## src/rtl/mem_access_pkg.sv

```systemverilog
// Shared definitions for the data-memory access stage: funct3 load/store codes,
// MMIO base, access-size decode and alignment helpers.
package mem_access_pkg;

  localparam logic [2:0] F3_LB  = 3'b000;
  localparam logic [2:0] F3_LH  = 3'b001;
  localparam logic [2:0] F3_LW  = 3'b010;
  localparam logic [2:0] F3_LBU = 3'b100;
  localparam logic [2:0] F3_LHU = 3'b101;
  localparam logic [2:0] F3_SB  = 3'b000;
  localparam logic [2:0] F3_SH  = 3'b001;
  localparam logic [2:0] F3_SW  = 3'b010;

  localparam logic [31:0] MMIO_BASE_DEFAULT = 32'hFFFF_FC00;
  localparam logic [31:0] TIMEOUT_FILL      = 32'hDEAD_BEEF;

  typedef enum logic [1:0] {
    SZ_BYTE = 2'd0,
    SZ_HALF = 2'd1,
    SZ_WORD = 2'd2
  } acc_size_e;

  // Codes outside the valid set for the access direction fall back to a word access.
  function automatic acc_size_e decode_size(input logic [2:0] f3, input logic is_store);
    acc_size_e sz;
    sz = SZ_WORD;
    if (is_store) begin
      case (f3)
        F3_SB:   sz = SZ_BYTE;
        F3_SH:   sz = SZ_HALF;
        F3_SW:   sz = SZ_WORD;
        default: sz = SZ_WORD;
      endcase
    end else begin
      case (f3)
        F3_LB, F3_LBU: sz = SZ_BYTE;
        F3_LH, F3_LHU: sz = SZ_HALF;
        F3_LW:         sz = SZ_WORD;
        default:       sz = SZ_WORD;
      endcase
    end
    return sz;
  endfunction

  function automatic logic misaligned(input acc_size_e sz, input logic [1:0] off);
    logic bad;
    case (sz)
      SZ_BYTE: bad = 1'b0;
      SZ_HALF: bad = off[0];
      default: bad = (off != 2'b00);
    endcase
    return bad;
  endfunction

endpackage

```

## src/rtl/mem_lane_align.sv

```systemverilog
// Combinational lane logic shared by the RAM and IO paths: store byte enables,
// lane-replicated and right-aligned store data, and load shift/mask.
module mem_lane_align
  import mem_access_pkg::*;
(
  input  acc_size_e   size,
  input  logic [1:0]  offset,
  input  logic [31:0] store_data,
  input  logic [31:0] load_raw,
  output logic [3:0]  byte_we,
  output logic [31:0] wdata_lane,
  output logic [31:0] wdata_right,
  output logic [31:0] load_aligned
);

  logic [31:0] shifted;

  always_comb begin
    shifted      = load_raw >> {offset, 3'b000};
    byte_we      = 4'b1111;
    wdata_lane   = store_data;
    wdata_right  = store_data;
    load_aligned = shifted;
    case (size)
      SZ_BYTE: begin
        byte_we      = 4'b0001 << offset;
        wdata_lane   = {4{store_data[7:0]}};
        wdata_right  = {24'h0, store_data[7:0]};
        load_aligned = {24'h0, shifted[7:0]};
      end
      SZ_HALF: begin
        byte_we      = 4'b0011 << {offset[1], 1'b0};
        wdata_lane   = {2{store_data[15:0]}};
        wdata_right  = {16'h0, store_data[15:0]};
        load_aligned = {16'h0, shifted[15:0]};
      end
      default: begin
        byte_we      = 4'b1111;
      end
    endcase
  end

endmodule

```

## src/rtl/mem_access.sv

```systemverilog
// Data-memory access stage: routes loads/stores to block RAM or the MMIO bus and
// stalls the core until done. Optional IO timeout: define MEM_ACCESS_TIMEOUT_EN.
module mem_access
  import mem_access_pkg::*;
#(
  parameter int          RAM_AW         = 14,
  parameter logic [31:0] MMIO_BASE      = MMIO_BASE_DEFAULT,
  parameter int          TIMEOUT_CYCLES = 255
) (
  input  logic              clk,
  input  logic              rst,
  input  logic              mem_read,
  input  logic              mem_write,
  input  logic [2:0]        funct3,
  input  logic [31:0]       addr,
  input  logic [31:0]       store_data,
  output logic              stall,
  output logic [31:0]       load_data,
  output logic              misalign,
  output logic              io_timeout,
  output logic              ram_en,
  output logic [3:0]        ram_we,
  output logic [RAM_AW-1:0] ram_addr,
  output logic [31:0]       ram_wdata,
  input  logic [31:0]       ram_rdata,
  output logic              io_req,
  output logic              io_we,
  output logic [31:0]       io_addr,
  output logic [31:0]       io_wdata,
  input  logic [31:0]       io_rdata,
  input  logic              io_ack,
  output logic [1:0]        fsm_state
);

  localparam logic [1:0] S_IDLE    = 2'd0;
  localparam logic [1:0] S_RAM_RD  = 2'd1;
  localparam logic [1:0] S_IO_WAIT = 2'd2;
  localparam logic [1:0] S_DONE    = 2'd3;

  logic [1:0]  state;
  logic        req;
  logic        is_store;
  logic        is_io;
  logic        bad_align;
  acc_size_e   req_size;
  acc_size_e   acc_size;
  acc_size_e   align_size;
  logic [1:0]  acc_off;
  logic [1:0]  align_off;
  logic [3:0]  lane_we;
  logic [31:0] lane_wdata;
  logic [31:0] right_wdata;
  logic [31:0] load_raw;
  logic [31:0] load_aligned;

  // A simultaneous read and write performs only the read.
  assign req       = mem_read | mem_write;
  assign is_store  = mem_write & ~mem_read;
  assign is_io     = (addr >= MMIO_BASE);
  assign req_size  = decode_size(funct3, is_store);
  assign bad_align = misaligned(req_size, addr[1:0]);

  // In IDLE the lanes follow the live request; afterwards the latched access drives them.
  always_comb begin
    align_size = acc_size;
    align_off  = acc_off;
    if (state == S_IDLE) begin
      align_size = req_size;
      align_off  = addr[1:0];
    end
  end

  assign load_raw = (state == S_IO_WAIT) ? io_rdata : ram_rdata;

  mem_lane_align u_align (
    .size         (align_size),
    .offset       (align_off),
    .store_data   (store_data),
    .load_raw     (load_raw),
    .byte_we      (lane_we),
    .wdata_lane   (lane_wdata),
    .wdata_right  (right_wdata),
    .load_aligned (load_aligned)
  );

  assign stall     = req && (state != S_DONE);
  assign ram_en    = ~rst && (state == S_IDLE) && req && ~bad_align && ~is_io;
  assign ram_we    = (ram_en && is_store) ? lane_we : 4'b0000;
  assign ram_addr  = addr[RAM_AW+1:2];
  assign ram_wdata = lane_wdata;
  assign fsm_state = state;

`ifdef MEM_ACCESS_TIMEOUT_EN
  localparam int TW = (TIMEOUT_CYCLES > 255) ? $clog2(TIMEOUT_CYCLES + 1) : 8;
  logic [TW-1:0] tmo_cnt;
`else
  // Expression is never true; the IO wait is unbounded in this build.
  assign io_timeout = (TIMEOUT_CYCLES < 0);
`endif

  always_ff @(posedge clk) begin
    if (rst) begin
      state     <= S_IDLE;
      load_data <= '0;
      io_req    <= 1'b0;
      io_we     <= 1'b0;
      io_addr   <= '0;
      io_wdata  <= '0;
      misalign  <= 1'b0;
      acc_size  <= SZ_WORD;
      acc_off   <= 2'b00;
`ifdef MEM_ACCESS_TIMEOUT_EN
      io_timeout <= 1'b0;
      tmo_cnt    <= '0;
`endif
    end else begin
      misalign <= 1'b0;
`ifdef MEM_ACCESS_TIMEOUT_EN
      io_timeout <= 1'b0;
`endif
      case (state)
        S_IDLE: begin
          if (req) begin
            acc_size <= req_size;
            acc_off  <= addr[1:0];
            if (bad_align) begin
              misalign  <= 1'b1;
              load_data <= '0;
              state     <= S_DONE;
            end else if (is_io) begin
              io_req   <= 1'b1;
              io_we    <= is_store;
              io_addr  <= addr;
              io_wdata <= right_wdata;
`ifdef MEM_ACCESS_TIMEOUT_EN
              tmo_cnt  <= '0;
`endif
              state    <= S_IO_WAIT;
            end else if (mem_read) begin
              state <= S_RAM_RD;
            end else begin
              state <= S_DONE;
            end
          end
        end
        S_RAM_RD: begin
          load_data <= load_aligned;
          state     <= S_DONE;
        end
        S_IO_WAIT: begin
          if (io_ack) begin
            io_req <= 1'b0;
            if (!io_we) load_data <= load_aligned;
            state <= S_DONE;
          end
`ifdef MEM_ACCESS_TIMEOUT_EN
          else if (tmo_cnt == TW'(TIMEOUT_CYCLES - 1)) begin
            io_req     <= 1'b0;
            io_timeout <= 1'b1;
            load_data  <= TIMEOUT_FILL;
            state      <= S_DONE;
          end else begin
            tmo_cnt <= tmo_cnt + 1'b1;
          end
`endif
        end
        S_DONE:  state <= S_IDLE;
        default: state <= S_IDLE;
      endcase
    end
  end

endmodule

```

## config.mk

```make
export PLATFORM = asap7
export DESIGN_NAME = mem_access
export DESIGN_NICKNAME = d
export VERILOG_FILES = /design/src/rtl/mem_access_pkg.sv /design/src/rtl/mem_lane_align.sv /design/src/rtl/mem_access.sv
export SDC_FILE = /design/constraint.sdc
export NUM_CORES = 1
export LEC_CHECK = 0
export ABC_CLOCK_PERIOD_IN_PS = 305
export BUFFER_PORTS_ARGS = -buffer_cell BUFx3_ASAP7_75t_R
export CAP_MARGIN = 20
export CORE_MARGIN = 1
export CORE_UTILIZATION = 45
export CORNER = TC
export CTS_BUF_LIST = BUFx4_ASAP7_75t_R BUFx8_ASAP7_75t_R BUFx16f_ASAP7_75t_R
export CTS_CLUSTER_SIZE = 25
export DETAILED_ROUTE_END_ITERATION = 16
export PLACE_DENSITY = 0.79
export SLEW_MARGIN = 30
export SYNTH_ARGS = -nofsm -noshare
export SYNTH_HDL_FRONTEND = slang
export SYNTH_SLANG_ARGS = --single-unit
```

## constraint.sdc

```tcl
# times in ps, capacitances in fF
create_clock -name clk -period 305 [get_ports clk]
set_clock_uncertainty 5 [all_clocks]
set_input_delay 45.75 -clock clk [delete_from_list [all_inputs] [get_ports clk]]
set_output_delay 45.75 -clock clk [all_outputs]
set_load 0.5 [all_outputs]
```

### After elaboration in Yosys (flattened, before gate mapping)

Cells that the tools add are included.

* input bits: 136
* register bits: 105
* logic and storage cells: 86
* output and inout bits: 154

* magnitude comparators: 1
* multiplexer cells: 29
* reductions and logical operators: 21
* equality and inequality tests: 15
* shifts and indexed selects: 3
* bitwise logic cells: 8

Operators with widths (number)
* case mux 32 bit (2 select lines): 3
* 2-to-1 mux 32 bit: 5
* case mux 32 bit (3 select lines): 1
* >= comparator 32 bit, second input constant: 1
* right shift 32 x 5 -> 32 bit: 1
* 2-to-1 mux 2 bit: 8
* != test 2 bit, second input constant: 7
* AND reduction 5 bit: 2
* case mux 2 bit (2 select lines): 2
* case mux 2 bit (4 select lines): 1
* case mux 4 bit (2 select lines): 1
* equality test 2 x 1 -> 1 bit, second input constant: 3
* equality test 3 bit, second input constant: 2
* logical AND 1 bit: 6
* zero test 2 bit: 3
* NOT 1 bit: 6
* 2-to-1 mux 1 bit: 5
* equality test 2 bit, second input constant: 2
* 2-to-1 mux 4 bit: 1
* case mux 1 bit (2 select lines): 2
* AND reduction 2 bit: 2
* AND reduction 4 bit: 1
* nonzero test 2 bit: 2
* OR reduction 2 bit: 2
* other kinds (8): 8

### Logic depth before layout (Yosys ltp)

Gate-level depths: netlist of the first run.

* depth in word-level cells: 11
* gate-level depth with buffers: 9
* depth with buffers taken out: 6

### Hierarchy

A second synthesis of the first run with hierarchy kept.

* cell total of the unflattened synthesis: 806
* area, all modules: 91.927 um^2

By module, submodules not included
* mem_access: area an instance 73.673 um^2, times used 1, cells each 618, seq. area each 30.618 um^2
* mem_lane_align: area an instance 18.254 um^2, times used 1, cells each 188, seq. area each 0.000 um^2

### Worst setup path after synthesis of the first run

OpenSTA, ideal clock, no wires.

* path type: register -> output
* start point: reg state[0], in the netlist fsm_state[0]
* end point: out ram_we[0]
* buffers on the path: 2
* data arrival time: 276.2 ps
* slack: -22.0 ps
* cell stages (with the launch flop): 9
* required time: 254.2 ps
* path through: DFFHQNx1 -> BUFx6f -> AND2x4 -> OAI21x1 -> BUFx3 -> NOR2x1 -> AND5x1 -> OA21x2 -> OA21x2

* longest elaborated chain between the ends: 7
* elaborated cells on any way between the ends: 14
* those cells by class: eq/ne (1); shift (2); mux (4); reduce/logical (7)

RTL lines
* start, declared: RTL line mem_access.sv:40 `logic [1:0] state;`
* start signal, assigned: RTL line mem_access.sv:103 `state <= S_IDLE;`
* start signal, assigned: RTL line mem_access.sv:129 `state <= S_DONE;`
* start signal, assigned: RTL line mem_access.sv:138 `state <= S_IO_WAIT;`
* zero test 2 bit *: RTL line mem_access.sv:67, mem_access.sv:87
* branches (longest 5 deep; another with << shifter 2 x 2 -> 4 bit)
* 2-to-1 mux 4 bit *: RTL line mem_access.sv:88 `assign ram_we = (ram_en && is_store) ? lane_we : 4'b0000;`
* end, declared: RTL line mem_access.sv:22 `output logic [3:0] ram_we,`

Mark *: on every way between the ends.

### Final worst setup path of the first run

* start point: reg state[1], in the netlist fsm_state[1]
* end point: out ram_we[3]

The elaborated chain is that of the path after synthesis.

==> flow_summary.html, run 1 <==
<table>
<tr><th>Metric</th><th>Value</th></tr>
<tr><th colspan="2">Critical path</th></tr>
<tr><td>Critical path cell sequence</td><td>BUFx3 &gt; NAND2x2 &gt; BUFx6f &gt; NAND2x2 &gt; OA21x2 &gt; OA21x2 &gt; OA21x2 &gt; BUFx3</td></tr>
<tr><td>Crit path capture type</td><td>output port</td></tr>
<tr><td>Kind of cell adding the most delay to the critical path</td><td>compound AO/OA/AOI/OAI gates</td></tr>
<tr><td>Required time reported for the critical path endpoint</td><td>254 ps</td></tr>
<tr><td>Highest-delay cell along the critical path</td><td>DFFHQNx1_ASAP7_75t_R</td></tr>
<tr><td>Slack of the worst reg-to-reg path</td><td>5 ps</td></tr>
<tr><td>Beginning of the worst register-to-register path</td><td>fsm_state[1]</td></tr>
<tr><td>CP dominant cell by count</td><td>OA21x2_ASAP7_75t_R</td></tr>
<tr><td>Worst reg2reg path depth</td><td>7</td></tr>
<tr><td>Critical path class</td><td>reg -&gt; out</td></tr>
<tr><td>Stages on worst setup path</td><td>8</td></tr>
<tr><td>Reg-to-reg endpoint</td><td>load_data[15]</td></tr>
<tr><td>Delay contributed by the slowest stage of the critical path</td><td>66 ps</td></tr>
<tr><td>Number of buffer and inverter stages on the critical path</td><td>3</td></tr>
<tr><td>Nature of the critical path startpoint</td><td>flip-flop</td></tr>
<tr><td>Arrival time at the worst endpoint</td><td>between 300 and 400 ps</td></tr>
<tr><td>Critical Path Fanout Max</td><td>5</td></tr>
<tr><th colspan="2">Floorplanning</th></tr>
<tr><td>Core Footprint</td><td>192 sq um</td></tr>
<tr><td>Floorplan row count</td><td>51</td></tr>
<tr><td>Die width</td><td>16.0 um</td></tr>
<tr><td>I/O Pins</td><td>290</td></tr>
<tr><td>Die Outline Area</td><td>255 sq um</td></tr>
<tr><td>Initial core utilization</td><td>approximately 46%</td></tr>
<tr><td>Die H</td><td>about 16 um</td></tr>
<tr><th colspan="2">Detailed routing</th></tr>
<tr><td>Routed Wire Length</td><td>2610 um</td></tr>
<tr><td>WL per Instance</td><td>2.25 um</td></tr>
<tr><td>Number of vias per cell after detailed routing</td><td>7.08</td></tr>
<tr><td>Remaining design rule violation count</td><td>0</td></tr>
<tr><td>Drt first-iter violations</td><td>151</td></tr>
<tr><td>Antenna-violating nets left</td><td>0</td></tr>
<tr><td>Vias</td><td>8,230</td></tr>
<tr><td>Count of TritonRoute iterations in the first routing pass</td><td>4</td></tr>
<tr><th colspan="2">Placement</th></tr>
<tr><td>Total cell area at the placement stage</td><td>114 sq um</td></tr>
<tr><td>Quantity of I/O buffers inserted on ports</td><td>288</td></tr>
<tr><td>RePlAce Congestion</td><td>0.586</td></tr>
<tr><td>Detailed Place HPWL</td><td>2010 um</td></tr>
<tr><th colspan="2">STA</th></tr>
<tr><td>Minimum setup slack in the final design</td><td>-52.2 ps</td></tr>
<tr><td>RSZ-0062 raised after global routing</td><td>true</td></tr>
<tr><td>Total count of hold-check failures in the final report</td><td>0</td></tr>
<tr><td>Clock period minus worst slack</td><td>357 ps</td></tr>
<tr><td>Part of the cycle the worst path needs</td><td>117%</td></tr>
<tr><td>Slew margin rel.</td><td>48.2%</td></tr>
<tr><td>Max-slew violation count</td><td>0</td></tr>
<tr><td>Setup TNS</td><td>-1194 ps</td></tr>
<tr><td>Setup Viol. Count Final</td><td>29</td></tr>
<tr><td>Transition time at the pin with the least slew margin</td><td>166 ps</td></tr>
<tr><td>Maximum clock rate</td><td>~2.8 GHz</td></tr>
<tr><th colspan="2">Global route</th></tr>
<tr><td>Residual overflow from global routing</td><td>0</td></tr>
<tr><td>Global-route wire length before repair</td><td>3870 um</td></tr>
<tr><td>Maximum number of pins on one net before global-route repair</td><td>38</td></tr>
<tr><td>All-layer global routing usage</td><td>11.7%</td></tr>
<tr><td>Vias in the first global route</td><td>about 7,600</td></tr>
<tr><th colspan="2">Power and ir drop</th></tr>
<tr><td>Sw power</td><td>around 400 uW</td></tr>
<tr><td>Static leakage</td><td>between 100 and 150 nW</td></tr>
<tr><td>Switching Fraction</td><td>32.3%</td></tr>
<tr><td>Power per unit of standard cell area</td><td>approximately 10,000 nW/um^2</td></tr>
<tr><td>Combinational cell fraction of total power</td><td>around 41%</td></tr>
<tr><td>Relative contribution of sequential cells to total power</td><td>between 30 and 40%</td></tr>
<tr><td>Worst VDD drop</td><td>about 3.3 mV</td></tr>
<tr><td>Cell-internal power</td><td>about 830 uW</td></tr>
<tr><td>Share of power burned in the clock network</td><td>21.4%</td></tr>
<tr><th colspan="2">Cells and area</th></tr>
<tr><td>Final net count</td><td>1,191</td></tr>
<tr><td>Area of the multi-input gates</td><td>47.2 sq um</td></tr>
<tr><td>Most used cells in the layout excluding fill and tap cells</td><td>326 x BUFx3_ASAP7_75t_R, 109 x INVx1_ASAP7_75t_R, 105 x DFFHQNx1_ASAP7_75t_R</td></tr>
<tr><td>Sequential cell area in the final layout</td><td>between 30 and 40 sq um</td></tr>
<tr><td>Synth-to-Final Area Change</td><td>39.4%</td></tr>
<tr><td>Post-route core utilization</td><td>63.9%</td></tr>
<tr><td>Fill cell total of the finished layout</td><td>1,034</td></tr>
<tr><td>Most common cell after layout, fill and taps aside</td><td>BUFx3_ASAP7_75t_R</td></tr>
<tr><td>Antenna diodes</td><td>0</td></tr>
<tr><td>Post-layout instance area</td><td>123 sq um</td></tr>
<tr><td>Proportion of layout cells with a drive suffix above 1</td><td>51.6%</td></tr>
<tr><th colspan="2">Min path</th></tr>
<tr><td>Hold Crit Start</td><td>store_data[18]</td></tr>
<tr><td>Worst Hold Depth</td><td>3</td></tr>
<tr><td>Tightest Hold Check Type</td><td>in -&gt; reg</td></tr>
<tr><td>Worst min-delay path endpoint</td><td>io_wdata[18]</td></tr>
<tr><th colspan="2">Flow run</th></tr>
<tr><td>Maximum capacitance violations</td><td>0</td></tr>
<tr><th colspan="2">Synthesis</th></tr>
<tr><td>Proportion of synthesized chip area in sequential cells</td><td>34.8%</td></tr>
<tr><td>Number of storage elements in the synthesis netlist</td><td>105</td></tr>
<tr><td>Predominant post-synthesis flop cell</td><td>DFFHQNx1_ASAP7_75t_R</td></tr>
<tr><td>Mean post-synth cell area</td><td>0.120 sq um</td></tr>
<tr><td>Ys async rst share</td><td>0%</td></tr>
<tr><td>Yosys warnings</td><td>1</td></tr>
<tr><td>Post-synthesis cell type count</td><td>39</td></tr>
<tr><td>Synthesized net count</td><td>871</td></tr>
<tr><td>Synthesized instance count</td><td>~740</td></tr>
<tr><td>Post-synthesis cell area</td><td>slightly below 90 sq um</td></tr>
<tr><th colspan="2">Clock tree</th></tr>
<tr><td>CTS tree</td><td>done</td></tr>
<tr><td>TritonCTS sink count</td><td>105</td></tr>
<tr><td>Number of buffers between clock root and the deepest sink</td><td>2</td></tr>
<tr><td>TritonCTS Buffers</td><td>9</td></tr>
<tr><td>Master cell of the clock root buffer</td><td>BUFx4_ASAP7_75t_R</td></tr>
<tr><td>Worst-path clk slew</td><td>31 ps</td></tr>
<tr><td>Worst-skew pair later-pin latency</td><td>67 ps</td></tr>
<tr><td>Number of H-tree branching levels</td><td>3</td></tr>
<tr><th colspan="2">Outcome</th></tr>
<tr><td>Violations in the final reports</td><td>negative setup slack</td></tr>
<tr><td>Outcome</td><td>finished with violations</td></tr>
</table>
-- routing by layer --
layer	wire length, um	vias up	track usage (%)	part of all wire [%]
M1	-	3142	-	-
M2	901	4239	24.9	34
M3	1210	657	22.5	46
M4	304	188	4.25	12
M5	198	2	5.79	7.6
M6	0	2	0	0
M7	0	-	0	0
-- through the flow --
step | total power, mW | hold WS, ps | instances | worst slack, ps
after floorplan | 0.776 | 52.9 | 735 | -8.42
after detailed placement | 0.933 | 57.7 | 1089 | -2.09
final | 1.23 | 3.44 | 1162 | -52.2
after global placement | 0.932 | 59.3 | 1089 | 0.236
after CTS | 1.21 | 0.0472 | 1141 | -52.4
after global routing | 1.26 | 0.0305 | 1162 | -64.3
-- registers in the layout (all words and copies together) (netlist names) --
name and flops:
fsm_state 2, misalign 1, acc_size 2, io_addr 32, io_we 1, io_wdata 32
acc_off 2, io_req 1, load_data 32
-- synth_stat cells (6+ instances only) --
| cell | n | share of area (%) |
|---|---|---|
| INVx1_ASAP7_75t_R | 110 | 5.5 |
| BUFx3_ASAP7_75t_R | 12 | 1.2 |
| AND2x2_ASAP7_75t_R | 36 | 3.6 |
| NOR2x1_ASAP7_75t_R | 51 | 5.1 |
| OA21x2_ASAP7_75t_R | 37 | 4.3 |
| AOI21x1_ASAP7_75t_R | 15 | 2.0 |
| OA22x2_ASAP7_75t_R | 10 | 1.7 |
| OAI22x1_ASAP7_75t_R | 7 | 1.2 |
| AO31x2_ASAP7_75t_R | 6 | 1.6 |
| OA211x2_ASAP7_75t_R | 27 | 3.6 |
| DFFHQNx1_ASAP7_75t_R | 105 | 35 |
| AO32x1_ASAP7_75t_R | 14 | 1.9 |
| AO221x1_ASAP7_75t_R | 21 | 3.5 |
| NAND2x1_ASAP7_75t_R | 35 | 3.5 |
| AND3x1_ASAP7_75t_R | 63 | 6.3 |
| OAI21x1_ASAP7_75t_R | 8 | 1.1 |
| AO21x1_ASAP7_75t_R | 60 | 6.0 |
| OR3x1_ASAP7_75t_R | 13 | 1.3 |
| BUFx2_ASAP7_75t_R | 59 | 4.9 |
-- cell families after synthesis --
logic type      count (synthesis)  share of synthesized area [%]
compound gates                220                           29.5
xor+xnor                        1                          0.182
buf+inv                       187                           12.4
flops                         105                           34.8
other cells                     1                         0.0498
simple gates                  221                           23.1
-- timing repair --
item | CTS | global route
cloned | 1 | 3
hold buffers | 21 | 14
pin swaps | 5 | 6
setup buffers | 15 | 5
gates resized for setup | 7 | 16
hold endpoints to repair | 21 | 14
setup endpoints to repair | 38 | 85
-- worst reg2reg max path: cells and delay by family (launching register included) --
family | cells | stage delay (ps)
compound gates | 2 | 87
buf+inv | 2 | 39
flops | 1 | 66
simple gates | 3 | 99
-- how the worst max path moves through the flow --
| stage | from | to | slack, ps |
|---|---|---|---|
| 2_1_floorplan | fsm_state[0] | ram_we[0] | -8 |
| 3_3_place_gp | fsm_state[0] | ram_wdata[27] | 0.2 |
| 3_5_place_dp | fsm_state[0] | ram_wdata[27] | -2 |
| 4_1_cts | fsm_state[0] | ram_wdata[27] | -52 |
| 5_1_grt | fsm_state[0] | ram_we[3] | -64 |
| 6_report | fsm_state[1] | ram_we[3] | -52 |
-- area by class of cell --
class	instances	area share, %
Tap cell	102	2.43
Timing Repair Buffer	382	28.1
Clock inverter	3	0.405
Clock buffer	13	1.50
Sequential cell	105	25.0
Inverter	112	4.03
Multi-Input combinational cell	444	38.5
Tie cell	1	0.0357
-- power by group through the flow --
stage	clock network [mW]	registers (mW)	logic, mW
2_1_floorplan	0	0.476	0.300
3_3_place_gp	0	0.477	0.454
3_5_place_dp	0	0.477	0.455
4_1_cts	0.263	0.458	0.485
5_1_grt	0.274	0.459	0.526
6_report	0.263	0.458	0.508
Note: power is estimated with default switching activity, not from simulation.
==> run 2, diff against run 1 <==
- RECOVER_POWER: unset -> 50
==> flow_summary.html, run 2 (same netlist as run 1, synthesis figures left out) <==
<table>
<tr><th>Metric</th><th>Value</th></tr>
<tr><th colspan="2">Outcome</th></tr>
<tr><td>Outcome</td><td>finished with violations</td></tr>
<tr><td>Violations in the final reports</td><td>negative setup slack</td></tr>
<tr><th colspan="2">Placement</th></tr>
<tr><td>Quantity of I/O buffers inserted on ports</td><td>288</td></tr>
<tr><td>RePlAce Congestion</td><td>0.586</td></tr>
<tr><td>Detailed Place HPWL</td><td>2010 um</td></tr>
<tr><th colspan="2">Cells and area</th></tr>
<tr><td>Final net count</td><td>1,191</td></tr>
<tr><td>Regs by FF count</td><td>io_addr x32, io_wdata x32, load_data x32</td></tr>
<tr><td>Proportion of layout cells with a drive suffix above 1</td><td>between 50% and 60%</td></tr>
<tr><td>Synth-to-Final Area Change</td><td>38.1%</td></tr>
<tr><td>Post-route core utilization</td><td>63.3%</td></tr>
<tr><td>Fill cell total of the finished layout</td><td>1,075</td></tr>
<tr><td>Most common cell after layout, fill and taps aside</td><td>BUFx3_ASAP7_75t_R</td></tr>
<tr><td>Most used cells in the layout excluding fill and tap cells</td><td>248 x BUFx3_ASAP7_75t_R, 113 x BUFx2_ASAP7_75t_R, 109 x INVx1_ASAP7_75t_R</td></tr>
<tr><td>Antenna diodes</td><td>0</td></tr>
<tr><th colspan="2">Clock tree</th></tr>
<tr><td>TritonCTS sink count</td><td>105</td></tr>
<tr><td>CTS tree</td><td>done</td></tr>
<tr><td>Worst-skew pair later-pin latency</td><td>67 ps</td></tr>
<tr><td>Number of H-tree branching levels</td><td>3</td></tr>
<tr><td>Number of buffers between clock root and the deepest sink</td><td>2</td></tr>
<tr><td>TritonCTS Buffers</td><td>9</td></tr>
<tr><td>Worst-path clk slew</td><td>31 ps</td></tr>
<tr><td>Master cell of the clock root buffer</td><td>BUFx4_ASAP7_75t_R</td></tr>
<tr><th colspan="2">Detailed routing</th></tr>
<tr><td>WL per Instance</td><td>2.25 um</td></tr>
<tr><td>Remaining design rule violation count</td><td>0</td></tr>
<tr><td>Count of TritonRoute iterations in the first routing pass</td><td>4</td></tr>
<tr><td>Routed Wire Length</td><td>2610 um</td></tr>
<tr><td>Number of vias per cell after detailed routing</td><td>7.05</td></tr>
<tr><td>Vias</td><td>8,193</td></tr>
<tr><td>Antenna-violating nets left</td><td>0</td></tr>
<tr><td>Drt first-iter violations</td><td>205</td></tr>
<tr><th colspan="2">Power and ir drop</th></tr>
<tr><td>Static leakage</td><td>roughly 120 nW</td></tr>
<tr><td>Overall power after layout</td><td>1.22 mW</td></tr>
<tr><td>Power per unit of standard cell area</td><td>10,000 nW/um^2</td></tr>
<tr><td>Worst VDD drop</td><td>between 3 and 4 mV</td></tr>
<tr><th colspan="2">STA</th></tr>
<tr><td>Clock period minus worst slack</td><td>357 ps</td></tr>
<tr><td>Minimum setup slack in the final design</td><td>-51.7 ps</td></tr>
<tr><td>Setup Viol. Count Final</td><td>29</td></tr>
<tr><td>Max-slew violation count</td><td>0</td></tr>
<tr><td>Transition time at the pin with the least slew margin</td><td>166 ps</td></tr>
<tr><td>Setup TNS</td><td>-1188 ps</td></tr>
<tr><td>Part of the cycle the worst path needs</td><td>117%</td></tr>
<tr><td>Maximum clock rate</td><td>approximately 2.8 GHz</td></tr>
<tr><td>Total count of hold-check failures in the final report</td><td>0</td></tr>
<tr><td>RSZ-0062 raised after global routing</td><td>true</td></tr>
<tr><td>Slew margin rel.</td><td>approximately half</td></tr>
<tr><th colspan="2">Global route</th></tr>
<tr><td>All-layer global routing usage</td><td>11.7%</td></tr>
<tr><td>Global-route wire length before repair</td><td>roughly 3900 um</td></tr>
<tr><td>Maximum number of pins on one net before global-route repair</td><td>38</td></tr>
<tr><td>Residual overflow from global routing</td><td>0</td></tr>
<tr><td>Vias in the first global route</td><td>7,601</td></tr>
<tr><th colspan="2">Min path</th></tr>
<tr><td>Tightest Hold Check Type</td><td>in -&gt; reg</td></tr>
<tr><th colspan="2">Critical path</th></tr>
<tr><td>Worst reg2reg path depth</td><td>8</td></tr>
<tr><td>Stages on worst setup path</td><td>8</td></tr>
<tr><td>Critical Path Fanout Max</td><td>5</td></tr>
<tr><td>End of the critical path</td><td>ram_we[3]</td></tr>
<tr><td>Slack of the worst reg-to-reg path</td><td>4 ps</td></tr>
<tr><td>Beginning of the worst register-to-register path</td><td>fsm_state[0]</td></tr>
<tr><td>Nature of the critical path startpoint</td><td>flip-flop</td></tr>
<tr><td>Delay contributed by the slowest stage of the critical path</td><td>65 ps</td></tr>
<tr><td>Critical path class</td><td>reg -&gt; out</td></tr>
<tr><td>Critical path cell sequence</td><td>BUFx3 &gt; NAND2x2 &gt; BUFx6f &gt; NAND2x2 &gt; OA21x2 &gt; OA21x2 &gt; OA21x2 &gt; BUFx3</td></tr>
<tr><td>Beginning of the critical path</td><td>fsm_state[0]</td></tr>
<tr><td>Number of buffer and inverter stages on the critical path</td><td>3</td></tr>
<tr><td>CP dominant cell by count</td><td>OA21x2_ASAP7_75t_R</td></tr>
<tr><td>Crit path capture type</td><td>output port</td></tr>
<tr><td>Kind of cell adding the most delay to the critical path</td><td>compound AO/OA/AOI/OAI gates</td></tr>
<tr><td>Required time reported for the critical path endpoint</td><td>254 ps</td></tr>
<tr><td>Reg-to-reg endpoint</td><td>io_wdata[26]</td></tr>
<tr><td>Arrival time at the worst endpoint</td><td>about 310 ps</td></tr>
<tr><td>Highest-delay cell along the critical path</td><td>DFFHQNx1_ASAP7_75t_R</td></tr>
<tr><th colspan="2">Flow run</th></tr>
<tr><td>Maximum capacitance violations</td><td>0</td></tr>
<tr><th colspan="2">Floorplanning</th></tr>
<tr><td>Die Outline Area</td><td>around 260 sq um</td></tr>
<tr><td>Floorplan row count</td><td>51</td></tr>
<tr><td>Die width</td><td>approximately 16 um</td></tr>
<tr><td>Core Footprint</td><td>192 sq um</td></tr>
<tr><td>Initial core utilization</td><td>45.8%</td></tr>
<tr><td>Die H</td><td>16.0 um</td></tr>
<tr><td>I/O Pins</td><td>290</td></tr>
</table>
-- run 2: changes by cell type in the layout (fill, tap and decap cells not counted) --
cell,before,now
BUFx2_ASAP7_75t_R,35,113
BUFx3_ASAP7_75t_R,326,248
-- run 2: worst min-delay path by stage --
stage	cells after the start	to	slack, ps	start
global placement	1	io_we	59	io_we
finish	3	io_wdata[18]	4	store_data[18]
detailed placement	1	io_we	58	io_we
CTS	3	io_wdata[14]	0.05	store_data[14]
floorplan	2	fsm_state[1]	53	io_ack
global route	3	io_wdata[18]	0.03	store_data[18]
-- run 2: per-layer routing --
metal	global-route usage (%)	vias to the layer above	wire length, um
M6	0	2	0
M4	4.25	190	296
M1	-	3142	-
M7	0	-	0
M3	22.5	616	1210
M5	5.79	2	195
M2	24.9	4241	907
-- run 2: repair_timing --
item	in CTS	in global routing
hold endpoints to repair	21	14
hold buffers	21	14
gates resized for setup	7	16
endpoints found under the setup margin	38	85
cloned	1	3
setup buffers	15	5
pin swaps	5	6
-- run 2: final cells by class --
| type | count | area [sq um] | share of cell area [%] |
|---|---|---|---|
| multi-input cells | 444 | 47.2 | 38.9 |
| repair buffers | 382 | 33.3 | 27.4 |
| flip-flops and latches | 105 | 30.6 | 25.2 |
| inverters | 112 | 4.94 | 4.07 |
| well taps | 102 | 2.97 | 2.45 |
| clock buffers | 13 | 1.84 | 1.51 |
| clock inverters | 3 | 0.496 | 0.408 |
| tie cells | 1 | 0.0437 | 0.0360 |
-- run 2: report_power, final --
group / leakage (nW) / internal [mW] / total (mW) / switching, mW
logic: 97.4 / 0.258 / 0.499 / 0.241
clock network: 2.80 / 0.120 / 0.263 / 0.142
registers: 23.1 / 0.446 / 0.458 / 0.0122
total: 123 / 0.824 / 1.22 / 0.396
-- run 2: tightest hold or removal path, stage by stage --
cell and delay [ps]:
BUFx3_ASAP7_75t_R 15, AND3x1_ASAP7_75t_R 15, AO21x1_ASAP7_75t_R 17
-- run 2: per-stage QoR --
stage          cell area, sq um  worst slack, ps  hold slack (ps)  instances
2_1_floorplan              88.0            -8.42             52.9        735
3_3_place_gp                114            0.236             59.3       1089
3_5_place_dp                114            -2.09             57.7       1089
4_1_cts                     120            -52.4           0.0472       1141
5_1_grt                     121            -64.3           0.0305       1162
6_report                    121            -51.7             3.51       1162
==> run 3, diff against run 2 <==
- RECOVER_POWER: 50 -> 100
==> flow_summary.html, run 3 (same netlist as run 1, synthesis figures left out) <==
<table>
<tr><th>Metric</th><th>Value</th></tr>
<tr><th colspan="2">Global route</th></tr>
<tr><td>Vias in the first global route</td><td>7,601</td></tr>
<tr><td>Maximum number of pins on one net before global-route repair</td><td>38</td></tr>
<tr><td>Global-route wire length before repair</td><td>3870 um</td></tr>
<tr><td>All-layer global routing usage</td><td>around an eighth</td></tr>
<tr><td>Residual overflow from global routing</td><td>0</td></tr>
<tr><th colspan="2">Outcome</th></tr>
<tr><td>Violations in the final reports</td><td>negative setup slack</td></tr>
<tr><td>Outcome</td><td>finished with violations</td></tr>
<tr><th colspan="2">Min path</th></tr>
<tr><td>Worst min-delay path endpoint</td><td>io_wdata[18]</td></tr>
<tr><td>Tightest Hold Check Type</td><td>in -&gt; reg</td></tr>
<tr><td>Worst Hold Depth</td><td>3</td></tr>
<tr><td>Hold Crit Start</td><td>store_data[18]</td></tr>
<tr><th colspan="2">Clock tree</th></tr>
<tr><td>Number of H-tree branching levels</td><td>3</td></tr>
<tr><td>TritonCTS Buffers</td><td>9</td></tr>
<tr><td>Worst-skew pair later-pin latency</td><td>just under 70 ps</td></tr>
<tr><td>Number of buffers between clock root and the deepest sink</td><td>2</td></tr>
<tr><td>Master cell of the clock root buffer</td><td>BUFx4_ASAP7_75t_R</td></tr>
<tr><td>Worst-path clk slew</td><td>32 ps</td></tr>
<tr><td>TritonCTS sink count</td><td>~110</td></tr>
<tr><td>CTS tree</td><td>done</td></tr>
<tr><th colspan="2">Placement</th></tr>
<tr><td>Detailed Place HPWL</td><td>approximately 2000 um</td></tr>
<tr><td>Post-Place Setup Slack</td><td>-2.09 ps</td></tr>
<tr><td>RePlAce Congestion</td><td>roughly 0.59</td></tr>
<tr><td>Quantity of I/O buffers inserted on ports</td><td>288</td></tr>
<tr><td>Cell count after placement</td><td>approximately 1,100</td></tr>
<tr><th colspan="2">Critical path</th></tr>
<tr><td>Critical path class</td><td>reg -&gt; out</td></tr>
<tr><td>Slack of the worst reg-to-reg path</td><td>-17 ps</td></tr>
<tr><td>Required time reported for the critical path endpoint</td><td>around 250 ps</td></tr>
<tr><td>Reg-to-reg endpoint</td><td>io_wdata[26]</td></tr>
<tr><td>Arrival time at the worst endpoint</td><td>307 ps</td></tr>
<tr><td>Crit path capture type</td><td>output port</td></tr>
<tr><td>Nature of the critical path startpoint</td><td>flip-flop</td></tr>
<tr><td>Worst reg2reg path depth</td><td>8</td></tr>
<tr><td>Beginning of the worst register-to-register path</td><td>fsm_state[0]</td></tr>
<tr><td>Critical Path Fanout Max</td><td>5</td></tr>
<tr><th colspan="2">STA</th></tr>
<tr><td>Maximum clock rate</td><td>2.79 GHz</td></tr>
<tr><td>Part of the cycle the worst path needs</td><td>117%</td></tr>
<tr><td>RSZ-0062 raised after global routing</td><td>true</td></tr>
<tr><td>Max-slew violation count</td><td>0</td></tr>
<tr><td>Transition time at the pin with the least slew margin</td><td>168 ps</td></tr>
<tr><td>Setup Viol. Count Final</td><td>70</td></tr>
<tr><td>Setup TNS</td><td>-1694 ps</td></tr>
<tr><td>Tightest hold margin</td><td>3.32 ps</td></tr>
<tr><td>Slew margin rel.</td><td>47.6%</td></tr>
<tr><td>Clock period minus worst slack</td><td>around 360 ps</td></tr>
<tr><td>Total count of hold-check failures in the final report</td><td>0</td></tr>
<tr><td>Minimum setup slack in the final design</td><td>-52.9 ps</td></tr>
<tr><th colspan="2">Power and ir drop</th></tr>
<tr><td>Overall power after layout</td><td>around 1.2 mW</td></tr>
<tr><td>Static leakage</td><td>between 100 and 150 nW</td></tr>
<tr><td>Worst VDD drop</td><td>3.27 mV</td></tr>
<tr><td>Power per unit of standard cell area</td><td>10,100 nW/um^2</td></tr>
<tr><th colspan="2">Detailed routing</th></tr>
<tr><td>M3 wirelength from detailed routing</td><td>1210 um</td></tr>
<tr><td>Drt first-iter violations</td><td>207</td></tr>
<tr><td>Antenna-violating nets left</td><td>0</td></tr>
<tr><td>Detailed-routed wire length on M4</td><td>309 um</td></tr>
<tr><td>Remaining design rule violation count</td><td>0</td></tr>
<tr><td>Count of TritonRoute iterations in the first routing pass</td><td>4</td></tr>
<tr><td>Number of vias per cell after detailed routing</td><td>7.14</td></tr>
<tr><td>Routed length on M2</td><td>898 um</td></tr>
<tr><td>Vias</td><td>8,293</td></tr>
<tr><td>Routed Wire Length</td><td>approximately 2600 um</td></tr>
<tr><td>WL per Instance</td><td>2.25 um</td></tr>
<tr><th colspan="2">Floorplanning</th></tr>
<tr><td>Initial core utilization</td><td>45.8%</td></tr>
<tr><td>Floorplan row count</td><td>51</td></tr>
<tr><td>Die width</td><td>16.0 um</td></tr>
<tr><td>I/O Pins</td><td>290</td></tr>
<tr><td>Core Footprint</td><td>between 150 and 200 sq um</td></tr>
<tr><td>Die H</td><td>roughly 16 um</td></tr>
<tr><td>Die Outline Area</td><td>around 260 sq um</td></tr>
<tr><th colspan="2">Cells and area</th></tr>
<tr><td>Antenna diodes</td><td>0</td></tr>
<tr><td>Most common cell after layout, fill and taps aside</td><td>BUFx3_ASAP7_75t_R</td></tr>
<tr><td>Synth-to-Final Area Change</td><td>37.0%</td></tr>
<tr><td>Filler-free cell count of the finished design</td><td>roughly 1,200</td></tr>
<tr><td>Regs by FF count</td><td>io_addr x32, io_wdata x32, load_data x32</td></tr>
<tr><td>Most used cells in the layout excluding fill and tap cells</td><td>204 x BUFx3_ASAP7_75t_R, 159 x BUFx2_ASAP7_75t_R, 109 x INVx1_ASAP7_75t_R</td></tr>
<tr><td>Final net count</td><td>~1,200</td></tr>
<tr><td>Proportion of layout cells with a drive suffix above 1</td><td>51.4%</td></tr>
<tr><th colspan="2">Flow run</th></tr>
<tr><td>Maximum capacitance violations</td><td>0</td></tr>
</table>
run 3: report_power, final:
group	internal, mW	total (mW)	switching, mW
clock network	0.120	0.263	0.143
logic	0.256	0.496	0.240
registers	0.446	0.458	0.0122
total	0.822	1.22	0.395
run 3: worst max-delay path by stage:
| stage | startpoint | endpoint | slack, ps | cells after the start |
|---|---|---|---|---|
| after detailed placement | fsm_state[0] | ram_wdata[27] | -2 | 7 |
| final | fsm_state[0] | ram_we[3] | -53 | 8 |
| after floorplan | fsm_state[0] | ram_we[0] | -8 | 8 |
| after global routing | fsm_state[0] | ram_we[3] | -64 | 8 |
| after global placement | fsm_state[0] | ram_wdata[27] | 0.2 | 7 |
| after CTS | fsm_state[0] | ram_wdata[27] | -52 | 8 |
run 3: routing by layer:
layer	GRT usage [%]	vias up	share of wire, %
M1	-	3143	-
M7	0	-	0
M6	0	2	0
M2	24.9	4278	34
M5	5.79	2	7.5
M4	4.25	188	12
M3	22.5	680	46
run 3: cell type report:
cell class / count / area, sq um
flip-flops and latches: 105 / 30.6
well taps: 102 / 2.97
inverters: 112 / 4.94
tie cells: 1 / 0.0437
multi-input cells: 444 / 47.1
fillers: 1092 / 71.4
clock buffers: 13 / 1.84
repair buffers: 382 / 32.5
clock inverters: 3 / 0.496
run 3: timing repair:
item / in CTS / in global routing
setup endpoints to repair: 38 / 85
resized for setup: 7 / 16
endpoints found under the hold margin: 21 / 14
cloned: 1 / 3
setup buffers: 15 / 5
hold buffers: 21 / 14
pin swaps: 5 / 6
run 3: critical path: stages (launching register included):
cell and delay (ps):
DFFHQNx1_ASAP7_75t_R 65, BUFx3_ASAP7_75t_R 26, NAND2x2_ASAP7_75t_R 16, BUFx6f_ASAP7_75t_R 25, NAND2x2_ASAP7_75t_R 12, OA21x2_ASAP7_75t_R 29, OA21x2_ASAP7_75t_R 25, OA21x2_ASAP7_75t_R 23
BUFx3_ASAP7_75t_R 16
run 3: metrics by stage:
step                      cell area (sq um)  util [%]
after floorplan                        88.0         -
after global placement                  114      59.6
after detailed placement                114      59.6
after CTS                               120      62.6
after global routing                    120      62.8
final                                   120      62.8
